<file path="config.mk">
export PLATFORM = asap7
export DESIGN_NAME = mcs6530_timer
export DESIGN_NICKNAME = d
export VERILOG_FILES = /design/src/rtl/mcs6530_timer.sv
export SDC_FILE = /design/constraint.sdc
export NUM_CORES = 1
export LEC_CHECK = 0
export ABC_CLOCK_PERIOD_IN_PS = 530
export BUFFER_PORTS_ARGS = -buffer_cell BUFx2_ASAP7_75t_R
export CAP_MARGIN = 10
export CORE_ASPECT_RATIO = 1.75
export CORE_UTILIZATION = 55
export CORNER = WC
export CTS_CLUSTER_SIZE = 28
export DETAILED_ROUTE_END_ITERATION = 12
export PLACE_DENSITY = 0.85
export SETUP_SLACK_MARGIN = 5.0
export SYNTH_ARGS = -nofsm -noshare
export SYNTH_HDL_FRONTEND = slang
export SYNTH_SLANG_ARGS = --single-unit
</file>
<file path="constraint.sdc">
# times in ps, capacitances in fF
create_clock -name phi2 -period 530 [get_ports phi2]
set_clock_uncertainty 20 [all_clocks]
set_input_delay 106 -clock phi2 [delete_from_list [all_inputs] [get_ports phi2]]
set_output_delay 106 -clock phi2 [all_outputs]
set_load 1 [all_outputs]
</file>
<file path="src/rtl/mcs6530_timer.sv">
// Interval timer of the MCS6530: 8-bit down-counter behind a selectable
// /1, /8, /64 or /1024 prescaler, with an underflow flag and an active-low interrupt.
module mcs6530_timer #(
   parameter int DIV_SEL_W = 2
) (
   input  logic                 phi2,
   input  logic                 rst_n,
   input  logic                 wr_timer,
   input  logic                 rd_timer,
   input  logic [DIV_SEL_W-1:0] div_sel,
   input  logic                 irq_en_in,
   input  logic [7:0]           din,
   output logic [7:0]           count,
   output logic                 flag,
   output logic                 irq_n
);

   logic                 run, run_nxt;
   logic                 irq_en, irq_en_nxt;
   logic [DIV_SEL_W-1:0] sel, sel_nxt;
   logic [9:0]           pre, pre_nxt;
   logic [7:0]           count_nxt;
   logic                 flag_nxt;
   // fast marks that the timer has expired: from then on it counts at /1 until
   // the next write, even if a read has cleared the flag.
   logic                 fast, fast_nxt;
   logic                 underflow;

   function automatic logic [9:0] reload(input logic [1:0] s);
      case (s)
         2'b00:   reload = 10'd0;
         2'b01:   reload = 10'd7;
         2'b10:   reload = 10'd63;
         default: reload = 10'd1023;
      endcase
   endfunction

   assign underflow = run && (pre == 10'd0) && (count == 8'h00);

   always_comb begin
      count_nxt  = count;
      pre_nxt    = pre;
      sel_nxt    = sel;
      irq_en_nxt = irq_en;
      flag_nxt   = flag;
      run_nxt    = run;
      fast_nxt   = fast;
      if (wr_timer) begin
         count_nxt  = din;
         sel_nxt    = div_sel;
         irq_en_nxt = irq_en_in;
         pre_nxt    = reload(div_sel[1:0]);
         flag_nxt   = 1'b0;
         run_nxt    = 1'b1;
         fast_nxt   = 1'b0;
      end else begin
         if (run) begin
            if (pre != 10'd0) begin
               pre_nxt = pre - 10'd1;
            end else begin
               count_nxt = count - 8'd1;
               if (count == 8'h00)
                  fast_nxt = 1'b1;
               pre_nxt = fast_nxt ? 10'd0 : reload(sel[1:0]);
            end
         end
         // set beats clear when a read lands on the underflow cycle
         if (underflow)
            flag_nxt = 1'b1;
         else if (rd_timer)
            flag_nxt = 1'b0;
      end
   end

   always_ff @(posedge phi2 or negedge rst_n) begin
      if (!rst_n) begin
         count  <= 8'h00;
         pre    <= 10'd0;
         sel    <= '0;
         irq_en <= 1'b0;
         flag   <= 1'b0;
         run    <= 1'b0;
         fast   <= 1'b0;
      end else begin
         count  <= count_nxt;
         pre    <= pre_nxt;
         sel    <= sel_nxt;
         irq_en <= irq_en_nxt;
         flag   <= flag_nxt;
         run    <= run_nxt;
         fast   <= fast_nxt;
      end
   end

   assign irq_n = ~(flag & irq_en);

endmodule

</file>
### After elaboration in Yosys (flattened, before gate mapping)

Index checks and enable logic that the tools add are counted.

| word-level totals | value |
|---|---|
| bits in registers | 24 |
| input port bits | 15 |
| output and inout bits | 10 |
| word-level logic and storage cells | 45 |

| operators by class | value |
|---|---|
| $add $sub $neg | 2 |
| equal/unequal tests | 5 |
| mux-type cells | 19 |
| bitwise operators | 2 |
| reduce and logical (&&, ||, !) cells | 10 |

Operator list:

| operator | number |
|---|---|
| $pmux 10 s3 | 2 |
| $mux 10 | 4 |
| $mux 8 | 3 |
| $logic_not 10->1 | 1 |
| $mux 1 | 10 |
| $reduce_bool 10->1 | 1 |
| $sub 10x1->10 const B | 1 |
| $logic_not 8->1 | 1 |
| $sub 8x1->8 const B | 1 |
| $eq 2x1->1 const B | 2 |
| $eq 2x2->1 const B | 2 |
| $logic_not 2->1 | 2 |
| $reduce_bool 3->1 | 1 |
| $logic_and 1x1->1 | 2 |
| $ne 2x2->1 const B | 1 |
| $reduce_and 2->1 | 1 |
| $reduce_bool 2->1 | 1 |
| $and 1x1->1 | 1 |
| $not 1->1 | 1 |

### Logic depth before layout (Yosys ltp)

Gate-level depths: netlist (run 1).

| logic depth | value |
|---|---|
| word-level depth | 9 |
| depth in mapped cells | 6 |

### Worst setup path after synthesis (run 1)

OpenSTA, ideal clock, no wires.

| timing path | value |
|---|---|
| path type | register to register |
| from | register pre[0] |
| to | register count[1] |
| arrival time | 429.6 ps |
| required time | 499.4 ps |
| path slack | 69.9 ps |
| cell stages (with the launch flop) | 7 |
| buffers on the path | 1 |
| period minus slack after synthesis | 460.1 ps |
| cell sequence | DFFASRHQNx1 AND4x2 AND4x2 INVx2 OR5x1 OA211x2 BUFx6f |

| on the way | value |
|---|---|
| cells in the longest elaborated chain, start to end | 3 |

Ends and longest elaborated chain:

| what | RTL line | source |
|---|---|---|
| start, declared | 21 | `logic [9:0] pre, pre_nxt;` |
| start signal, assigned | 86 | `pre <= pre_nxt;` |
| $reduce_bool 10->1 | 58 | `if (pre != 10'd0) begin` |
| $ne 2x2->1 (no line) | - |  |
| $reduce_and 2->1 (no line) | - |  |
| end signal, assigned | 85 | `count <= count_nxt;` |
| end, declared | 13 | `output logic [7:0] count,` |

Every way passes these cells.
A chain may end at the register's enable or synchronous reset.

### Final worst setup path (run 1)

| timing path | value |
|---|---|
| from | register pre[1] |
| to | register count[7] |

The elaborated chain is that of the path after synthesis.

==> impl_metrics.xml, run 1 <==
<?xml version="1.0" encoding="UTF-8"?>
<metrics>
  <group name="status">
    <metric name="status" unit="">completed</metric>
  </group>
  <group name="layout">
    <metric name="final_cell_count_without_fillers" unit="">253</metric>
    <metric name="layout_common_cells" unit="">31 x BUFx2, 24 x DFFASRHQNx1, 24 x TIEHIx1</metric>
    <metric name="post_route_cells_drive_above_1_share" unit="%">36.8</metric>
    <metric name="layout.cells.most_common" unit="">BUFx2</metric>
    <metric name="syn2layout_area_growth" unit="%">22.0</metric>
    <metric name="postLayoutCellArea" unit="µm²">26.4</metric>
    <metric name="layout.filler_cells" unit="">196</metric>
    <metric name="post-route-util" unit="%">69.3</metric>
    <metric name="fin_nets" unit="">209</metric>
    <metric name="insertedDiodeCount" unit="">0</metric>
  </group>
  <group name="floorplan">
    <metric name="starting_density_of_the_core" unit="%">56.9</metric>
    <metric name="boundaryPins" unit="">25</metric>
    <metric name="core_area" unit="µm²">38.1</metric>
    <metric name="number_of_placement_rows" unit="">30</metric>
    <metric name="fp.dieW" unit="µm">6.74</metric>
    <metric name="die-area" unit="µm²">69.4</metric>
    <metric name="die_h" unit="µm">10.3</metric>
  </group>
  <group name="drt">
    <metric name="m3_length" unit="µm">244</metric>
    <metric name="post_drt_via_cell_ratio" unit="">6.23</metric>
    <metric name="wl_m2" unit="µm">128</metric>
    <metric name="drtAntennaViolNets" unit="">0</metric>
    <metric name="totalWireLength" unit="µm">424</metric>
    <metric name="route.vias.total" unit="">1575</metric>
    <metric name="wl_per_cell" unit="µm">1.68</metric>
    <metric name="post-route-drc-count" unit="">0</metric>
    <metric name="m4_length" unit="µm">36</metric>
    <metric name="drt-pass1-iter-count" unit="">2</metric>
    <metric name="dr.first_iter.drc_count" unit="">52</metric>
  </group>
  <group name="synth">
    <metric name="ys_seq_area_share" unit="%">42.0</metric>
    <metric name="synthesis.area" unit="µm²">21.6</metric>
    <metric name="synth.yosys.warnings" unit="">1</metric>
    <metric name="ys_seq_elements" unit="">24</metric>
    <metric name="number_of_different_library_cells_in_the_post_synthesis_netlist" unit="">32</metric>
    <metric name="avgSynthCellArea" unit="µm²">0.151</metric>
    <metric name="post_synth_inst_count" unit="">143</metric>
  </group>
  <group name="timing">
    <metric name="timing.final.max_slew_violations" unit="">0</metric>
    <metric name="finalHoldViolCount" unit="">0</metric>
    <metric name="finalCriticalPeriod" unit="ps">471</metric>
    <metric name="fmaxAchievable" unit="GHz">2.12</metric>
    <metric name="fin_crit_sh" unit="%">88.8</metric>
    <metric name="worst_pin_slew" unit="ps">159</metric>
    <metric name="tns" unit="ps">0</metric>
    <metric name="unrepaired_setup_endpoints_after_global_routing" unit="">false</metric>
    <metric name="setup_violations" unit="">0</metric>
    <metric name="slew_headroom" unit="%">50.3</metric>
  </group>
  <group name="clock_network">
    <metric name="cts_buffer_depth" unit="">2</metric>
    <metric name="cts_root_buf" unit="">BUFx2</metric>
    <metric name="clkSlewWorstSetupHoldPaths" unit="ps">63</metric>
    <metric name="cts.repair_timing.setup_buffer_count" unit="">0</metric>
    <metric name="post_cts_resized" unit="">0</metric>
    <metric name="tritoncts" unit="">done</metric>
    <metric name="clk_latency" unit="ps">73</metric>
    <metric name="clock_sinks" unit="">24</metric>
    <metric name="cts_buffers" unit="">3</metric>
    <metric name="htree_levels" unit="">1</metric>
    <metric name="ctsHoldBuffers" unit="">0</metric>
  </group>
  <group name="pwr">
    <metric name="max-vdd-ir-drop" unit="V">0.00151</metric>
    <metric name="power.share.switching" unit="%">32.8</metric>
    <metric name="share_clk_of_total_power" unit="%">24.6</metric>
    <metric name="power.internal" unit="mW">0.0602</metric>
    <metric name="combPwrFrac" unit="%">28.3</metric>
    <metric name="p_switching" unit="mW">0.0295</metric>
    <metric name="power.density_cell_area" unit="mW/mm²">3410</metric>
    <metric name="power_frac_seq" unit="%">47.2</metric>
    <metric name="cellLeakagePower" unit="nW">226</metric>
  </group>
  <group name="critical_path">
    <metric name="max_stage_delay" unit="ps">128</metric>
    <metric name="path_depth_of_the_worst_reg2reg_path" unit="">5</metric>
    <metric name="worst-endpoint-arrival" unit="ps">505</metric>
    <metric name="crit_chain" unit="">AND4x2, AND5x2, AND4x1, XNOR2x2, AO21x1</metric>
    <metric name="kind_of_launch_point_of_the_worst_setup_path" unit="">flip-flop</metric>
    <metric name="cp_top_family" unit="">simple AND/OR/NAND/NOR gates</metric>
    <metric name="cp.buffers_inverters" unit="">0</metric>
    <metric name="crit_slowest_cell" unit="">DFFASRHQNx1</metric>
    <metric name="worstReg2RegStart" unit="">pre[1]</metric>
    <metric name="r2r_slack" unit="ps">59</metric>
    <metric name="path_max_fanout" unit="">9</metric>
    <metric name="setup.worst_path.end_class" unit="">flip-flop</metric>
    <metric name="worst_r2r_endpoint" unit="">count[7]</metric>
    <metric name="timing.setup.critical_path_class" unit="">flip-flop to flip-flop</metric>
    <metric name="crit_required" unit="ps">565</metric>
  </group>
  <group name="place">
    <metric name="detailedPlacementHpwl" unit="µm">328</metric>
    <metric name="numPortBuffers" unit="">24</metric>
    <metric name="routability_driven_placement_congestion_ratio" unit="">0.505</metric>
    <metric name="numPlacedInstances" unit="">249</metric>
    <metric name="postPlaceCellArea" unit="µm²">26.0</metric>
  </group>
  <group name="global_route">
    <metric name="groute.usage.overall" unit="%">7.76</metric>
    <metric name="first_pass_grt_wire_length" unit="µm">689</metric>
    <metric name="overflow" unit="">0</metric>
    <metric name="grt_start_max_net_pins" unit="">25</metric>
    <metric name="first_global_vias" unit="">1528</metric>
  </group>
  <group name="min_path">
    <metric name="worst_hold_path_class" unit="">input port to async pin</metric>
  </group>
  <group name="run">
    <metric name="maxCapViolations" unit="">0</metric>
  </group>
</metrics>
## synthesized netlist by cell type, drive strengths merged
cell,number,area share (%)
DFFASRHQN,24,42
INV,19,3.9
AO21,13,5.3
AND2,12,4.9
AND3,10,4.0
XNOR2,10,7.4
AOI221,6,5.7
NOR2,6,2.4
AND4,5,2.6
BUF,5,2.0
AOI21,4,2.2
AO222,3,2.4
NAND2,3,1.2
OA21,3,1.4
OAI21,3,1.6
AND5,2,1.9
AOI211,2,1.6
NAND3,2,1.5
OA211,2,1.1
OR2,2,0.94
AO221,1,0.67
NOR3,1,0.74
OA22,1,0.67
OR3,1,0.40
OR5,1,0.54
TIEHI,1,0.20
XOR2,1,0.74
## sequential cells by signal, indices dropped and copies added, names as in the netlist
signal	count
count	8
fast	1
flag	1
irq_en	1
pre	10
run	1
sel	2
## worst reg2reg max path, stage by stage, from the launching register on
cell and delay, ps:
DFFASRHQNx1 128, AND4x2 89, AND5x2 90, AND4x1 59, XNOR2x2 38, AO21x1 28
## per-stage QoR
stage	hold WS [ps]	power (mW)	setup slack, ps
after floorplan	57.8	0.0621	69.9
final	26.8	0.0899	59.4
after CTS	29.7	0.0896	66.1
after global routing	28.6	0.0919	54.8
after global placement	66.5	0.0674	84.5
after detailed placement	68.4	0.0683	70.9
## power groups by stage
stage	sequential (mW)	clock (mW)	combinational, mW
5_1_grt	0.0426	0.0227	0.0266
6_report	0.0424	0.0221	0.0254
2_1_floorplan	0.0426	0	0.0194
3_5_place_dp	0.0432	0	0.0251
3_3_place_gp	0.0430	0	0.0244
4_1_cts	0.0423	0.0221	0.0253
## cells by family after synthesis
kind of cell	synth area share, %
xor+xnor	8.15
buf+inv	5.93
other cells	0.202
simple gates	21.1
compound gates	22.6
flops	42.0
## layout make-up
type                       instances  area [µm²]  area share [%]
timing repair buffer              28        2.04            7.73
clock buffer                       4       0.394            1.49
tie                               24        1.05            3.98
inverter                          19       0.846            3.20
sequential                        24        9.10            34.5
multi-input combinational         94        11.2            42.5
tap                               60        1.75            6.63
## worst max path at each step
| stage | start | endpoint | slack (ps) | depth (start not counted) |
|---|---|---|---|---|
| 2_1_floorplan | pre[0] | count[1] | 70 | 6 |
| 3_3_place_gp | pre[1] | count[7] | 84 | 5 |
| 3_5_place_dp | pre[1] | count[7] | 71 | 5 |
| 4_1_cts | pre[1] | count[7] | 66 | 5 |
| 5_1_grt | pre[1] | count[7] | 55 | 5 |
| 6_report | pre[1] | count[7] | 59 | 5 |
## per-layer routing
layer,share of wire (%),GRT usage (%)
M3,58,17.4
M7,0,0
M4,8.5,1.52
M6,0,0
M2,30,15.7
M5,3.5,2.64
Power figures use the tool's default switching activity.
==> run 2: changes to the inputs <==
ABC_AREA = 1   (was unset)
PLACE_DENSITY = 0.84   (was 0.85)
SLEW_MARGIN = 20   (was unset)
==> run 2 against run 1 <==
Against the previous run: core utilization fell by 0.53 points; critical path type unchanged; critical endpoint is now count[6]; first-iteration DRC count fell by 44%; via count rose by 12%; highest routed layer unchanged.
==> impl_metrics.xml, run 2 <==
<?xml version="1.0" encoding="UTF-8"?>
<metrics>
  <group name="status">
    <metric name="status" unit="">completed</metric>
  </group>
  <group name="drt">
    <metric name="route.vias.total" unit="">1757</metric>
    <metric name="dr.first_iter.drc_count" unit="">29</metric>
    <metric name="post-route-drc-count" unit="">0</metric>
    <metric name="post_drt_via_cell_ratio" unit="">5.67</metric>
    <metric name="m3_length" unit="µm">243</metric>
    <metric name="drtAntennaViolNets" unit="">0</metric>
    <metric name="m4_length" unit="µm">24</metric>
    <metric name="wl_m2" unit="µm">135</metric>
    <metric name="totalWireLength" unit="µm">422</metric>
    <metric name="drt-pass1-iter-count" unit="">2</metric>
    <metric name="wl_per_cell" unit="µm">1.36</metric>
  </group>
  <group name="global_route">
    <metric name="overflow" unit="">0</metric>
    <metric name="groute.usage.overall" unit="%">6.99</metric>
    <metric name="first_pass_grt_wire_length" unit="µm">726</metric>
    <metric name="first_global_vias" unit="">1753</metric>
    <metric name="grt_start_max_net_pins" unit="">25</metric>
  </group>
  <group name="critical_path">
    <metric name="worst-endpoint-arrival" unit="ps">507</metric>
    <metric name="worstReg2RegStart" unit="">pre[4]</metric>
    <metric name="kind_of_launch_point_of_the_worst_setup_path" unit="">flip-flop</metric>
    <metric name="crit_required" unit="ps">555</metric>
    <metric name="setup.worst_path.start" unit="">pre[4]</metric>
    <metric name="timing.setup.critical_path_class" unit="">flip-flop to flip-flop</metric>
    <metric name="setup.worst_path.end_class" unit="">flip-flop</metric>
    <metric name="path_max_fanout" unit="">16</metric>
  </group>
  <group name="timing">
    <metric name="tns" unit="ps">0</metric>
    <metric name="worst_pin_slew" unit="ps">164</metric>
    <metric name="slew_headroom" unit="%">48.9</metric>
    <metric name="unrepaired_setup_endpoints_after_global_routing" unit="">false</metric>
    <metric name="setup_violations" unit="">0</metric>
    <metric name="finalCriticalPeriod" unit="ps">482</metric>
    <metric name="fin_crit_sh" unit="%">91.0</metric>
    <metric name="finalHoldViolCount" unit="">0</metric>
    <metric name="timing.final.max_slew_violations" unit="">0</metric>
    <metric name="fmaxAchievable" unit="GHz">2.07</metric>
  </group>
  <group name="clock_network">
    <metric name="post_cts_resized" unit="">0</metric>
    <metric name="htree_levels" unit="">1</metric>
    <metric name="clock_sinks" unit="">24</metric>
    <metric name="tritoncts" unit="">done</metric>
    <metric name="cts_root_buf" unit="">BUFx2</metric>
    <metric name="cts_buffers" unit="">3</metric>
    <metric name="clk_latency" unit="ps">74</metric>
    <metric name="ctsHoldBuffers" unit="">0</metric>
    <metric name="cts.repair_timing.setup_buffer_count" unit="">0</metric>
    <metric name="cts_buffer_depth" unit="">2</metric>
    <metric name="clkSlewWorstSetupHoldPaths" unit="ps">64</metric>
  </group>
  <group name="layout">
    <metric name="fin_nets" unit="">262</metric>
    <metric name="insertedDiodeCount" unit="">0</metric>
    <metric name="largest_register_ff_count" unit="">10</metric>
    <metric name="layout.filler_cells" unit="">253</metric>
    <metric name="registers.top_by_ff_count" unit="">pre</metric>
    <metric name="largest_registers" unit="">pre: 10 flops, count: 8 flops, sel: 2 flops</metric>
    <metric name="layout_common_cells" unit="">33 x BUFx2, 30 x NAND2x1, 24 x DFFASRHQNx1, 24 x TIEHIx1, 21 x INVx1</metric>
    <metric name="post_route_cells_drive_above_1_share" unit="%">26.4</metric>
    <metric name="layout.cells.most_common" unit="">BUFx2</metric>
    <metric name="final_cell_count_without_fillers" unit="">310</metric>
    <metric name="syn2layout_area_growth" unit="%">19.4</metric>
  </group>
  <group name="floorplan">
    <metric name="boundaryPins" unit="">25</metric>
    <metric name="number_of_placement_rows" unit="">32</metric>
    <metric name="die-area" unit="µm²">78.1</metric>
    <metric name="starting_density_of_the_core" unit="%">57.6</metric>
    <metric name="fp.dieW" unit="µm">7.12</metric>
    <metric name="core_area" unit="µm²">43.9</metric>
    <metric name="die_h" unit="µm">11.0</metric>
  </group>
  <group name="min_path">
    <metric name="min-delay-start" unit="">irq_en_in</metric>
    <metric name="worst_hold_path_class" unit="">input port to flip-flop</metric>
  </group>
  <group name="pwr">
    <metric name="power.density_cell_area" unit="mW/mm²">3510</metric>
    <metric name="max-vdd-ir-drop" unit="V">0.00139</metric>
    <metric name="cellLeakagePower" unit="nW">265</metric>
    <metric name="post_layout_total_power" unit="mW">0.106</metric>
  </group>
  <group name="synth">
    <metric name="synth_top_cells_by_count" unit="">30 x NAND2x1, 24 x DFFASRHQNx1, 21 x INVx1</metric>
    <metric name="post_synth_inst_count" unit="">194</metric>
    <metric name="synth_top_cell_area_share" unit="%">36.0</metric>
    <metric name="number_of_different_library_cells_in_the_post_synthesis_netlist" unit="">23</metric>
    <metric name="synth-main-ff-cell" unit="">DFFASRHQNx1</metric>
    <metric name="synth.yosys.warnings" unit="">1</metric>
    <metric name="avgSynthCellArea" unit="µm²">0.130</metric>
    <metric name="ys_seq_area_share" unit="%">36.0</metric>
    <metric name="yosysMostFrequentCell" unit="">NAND2x1</metric>
    <metric name="synthesis.area" unit="µm²">25.3</metric>
    <metric name="ys_top_cells_by_area" unit="">DFFASRHQNx1 36%, NAND2x1 10%, AOI21x1 8.3%</metric>
    <metric name="proportion_of_register_bits_with_asynchronous_set_or_reset_after_synthesis" unit="%">100</metric>
    <metric name="synthDominantAreaCellType" unit="">DFFASRHQNx1</metric>
    <metric name="ys_seq_elements" unit="">24</metric>
  </group>
  <group name="run">
    <metric name="maxCapViolations" unit="">0</metric>
  </group>
  <group name="place">
    <metric name="numPlacedInstances" unit="">306</metric>
    <metric name="detailedPlacementHpwl" unit="µm">348</metric>
    <metric name="routability_driven_placement_congestion_ratio" unit="">0.525</metric>
    <metric name="numPortBuffers" unit="">24</metric>
  </group>
</metrics>
[run 2: cell count changes in the layout (fill, tap and decap cells not counted), sizes merged, moves of 4 or more]
cell    delta
NAND2     +34
AOI21     +14
XNOR2      -9
AO21       +4
INV        +5
OAI21     +15
NOR2      +10
AOI221     -6
AND2       -5
AND4       -5
[run 2: cell families after synthesis]
family,share of synthesized area (%)
other,0.173
DFF,36.0
AOI/OAI and AO/OA,25.6
and+or+nand+nor,28.9
xor gates and xnor gates,2.54
buffers and inverters,6.81
[run 2: final timing paths]
| kind | slack [ps] | cells past startpoint | to |
|---|---|---|---|
| setup / recovery | 48 | 8 | count[6] |
| hold / removal | 29 | 2 | irq_en |
| setup reg to reg | 48 | 8 | count[6] |
| hold reg to reg | 63 | 1 | fast |
| max in group asynchronous | 419 | 1 | pre[5] |
| min in group asynchronous | 29 | 1 | count[4] |
[run 2: final cells by class]
| type | instances | area (µm²) | share of cell area (%) |
|---|---|---|---|
| clock buffer | 4 | 0.394 | 1.30 |
| multi-input combinational | 139 | 14.4 | 47.7 |
| inverter | 24 | 1.09 | 3.62 |
| sequential | 24 | 9.10 | 30.1 |
| tie | 24 | 1.05 | 3.48 |
| tap | 64 | 1.87 | 6.18 |
| timing repair buffer | 31 | 2.27 | 7.54 |
[run 2: routing by layer]
layer / vias to the layer above / share of wire (%) / global-route usage, %
M1: 706 / - / -
M2: 963 / 32 / 12.8
M3: 67 / 58 / 16.1
M4: 21 / 5.7 / 1.73
M5: 0 / 4.5 / 2.72
M6: 0 / 0 / 0
M7: - / 0 / 0
[run 2: worst max-delay path, cell delays in order, from the launching register on]
cell and delay (ps):
DFFASRHQNx1 128, NAND2x1 43, NOR2x1 44, NAND2x2 38, NOR2x2 41, AOI21x1 25
BUFx3 66, NAND2x1 31, OAI21x1 16
[run 2: stage by stage]
step           instance area, µm²  utilization, %  worst slack (ps)  hold WS, ps
2_1_floorplan                26.3               -              61.7         57.8
3_3_place_gp                 29.8            67.9              68.2         65.5
3_5_place_dp                 29.8            67.9              58.4         66.4
4_1_cts                      30.2            68.8              51.7         29.7
5_1_grt                      30.2            68.8              30.9         25.5
6_report                     30.2            68.8              47.8         29.1
[run 2: report_power, final]
part           internal, mW  switching (mW)  total [mW]
registers            0.0383         0.00612      0.0445
logic                0.0183          0.0210      0.0395
clock network       0.00954          0.0123      0.0219
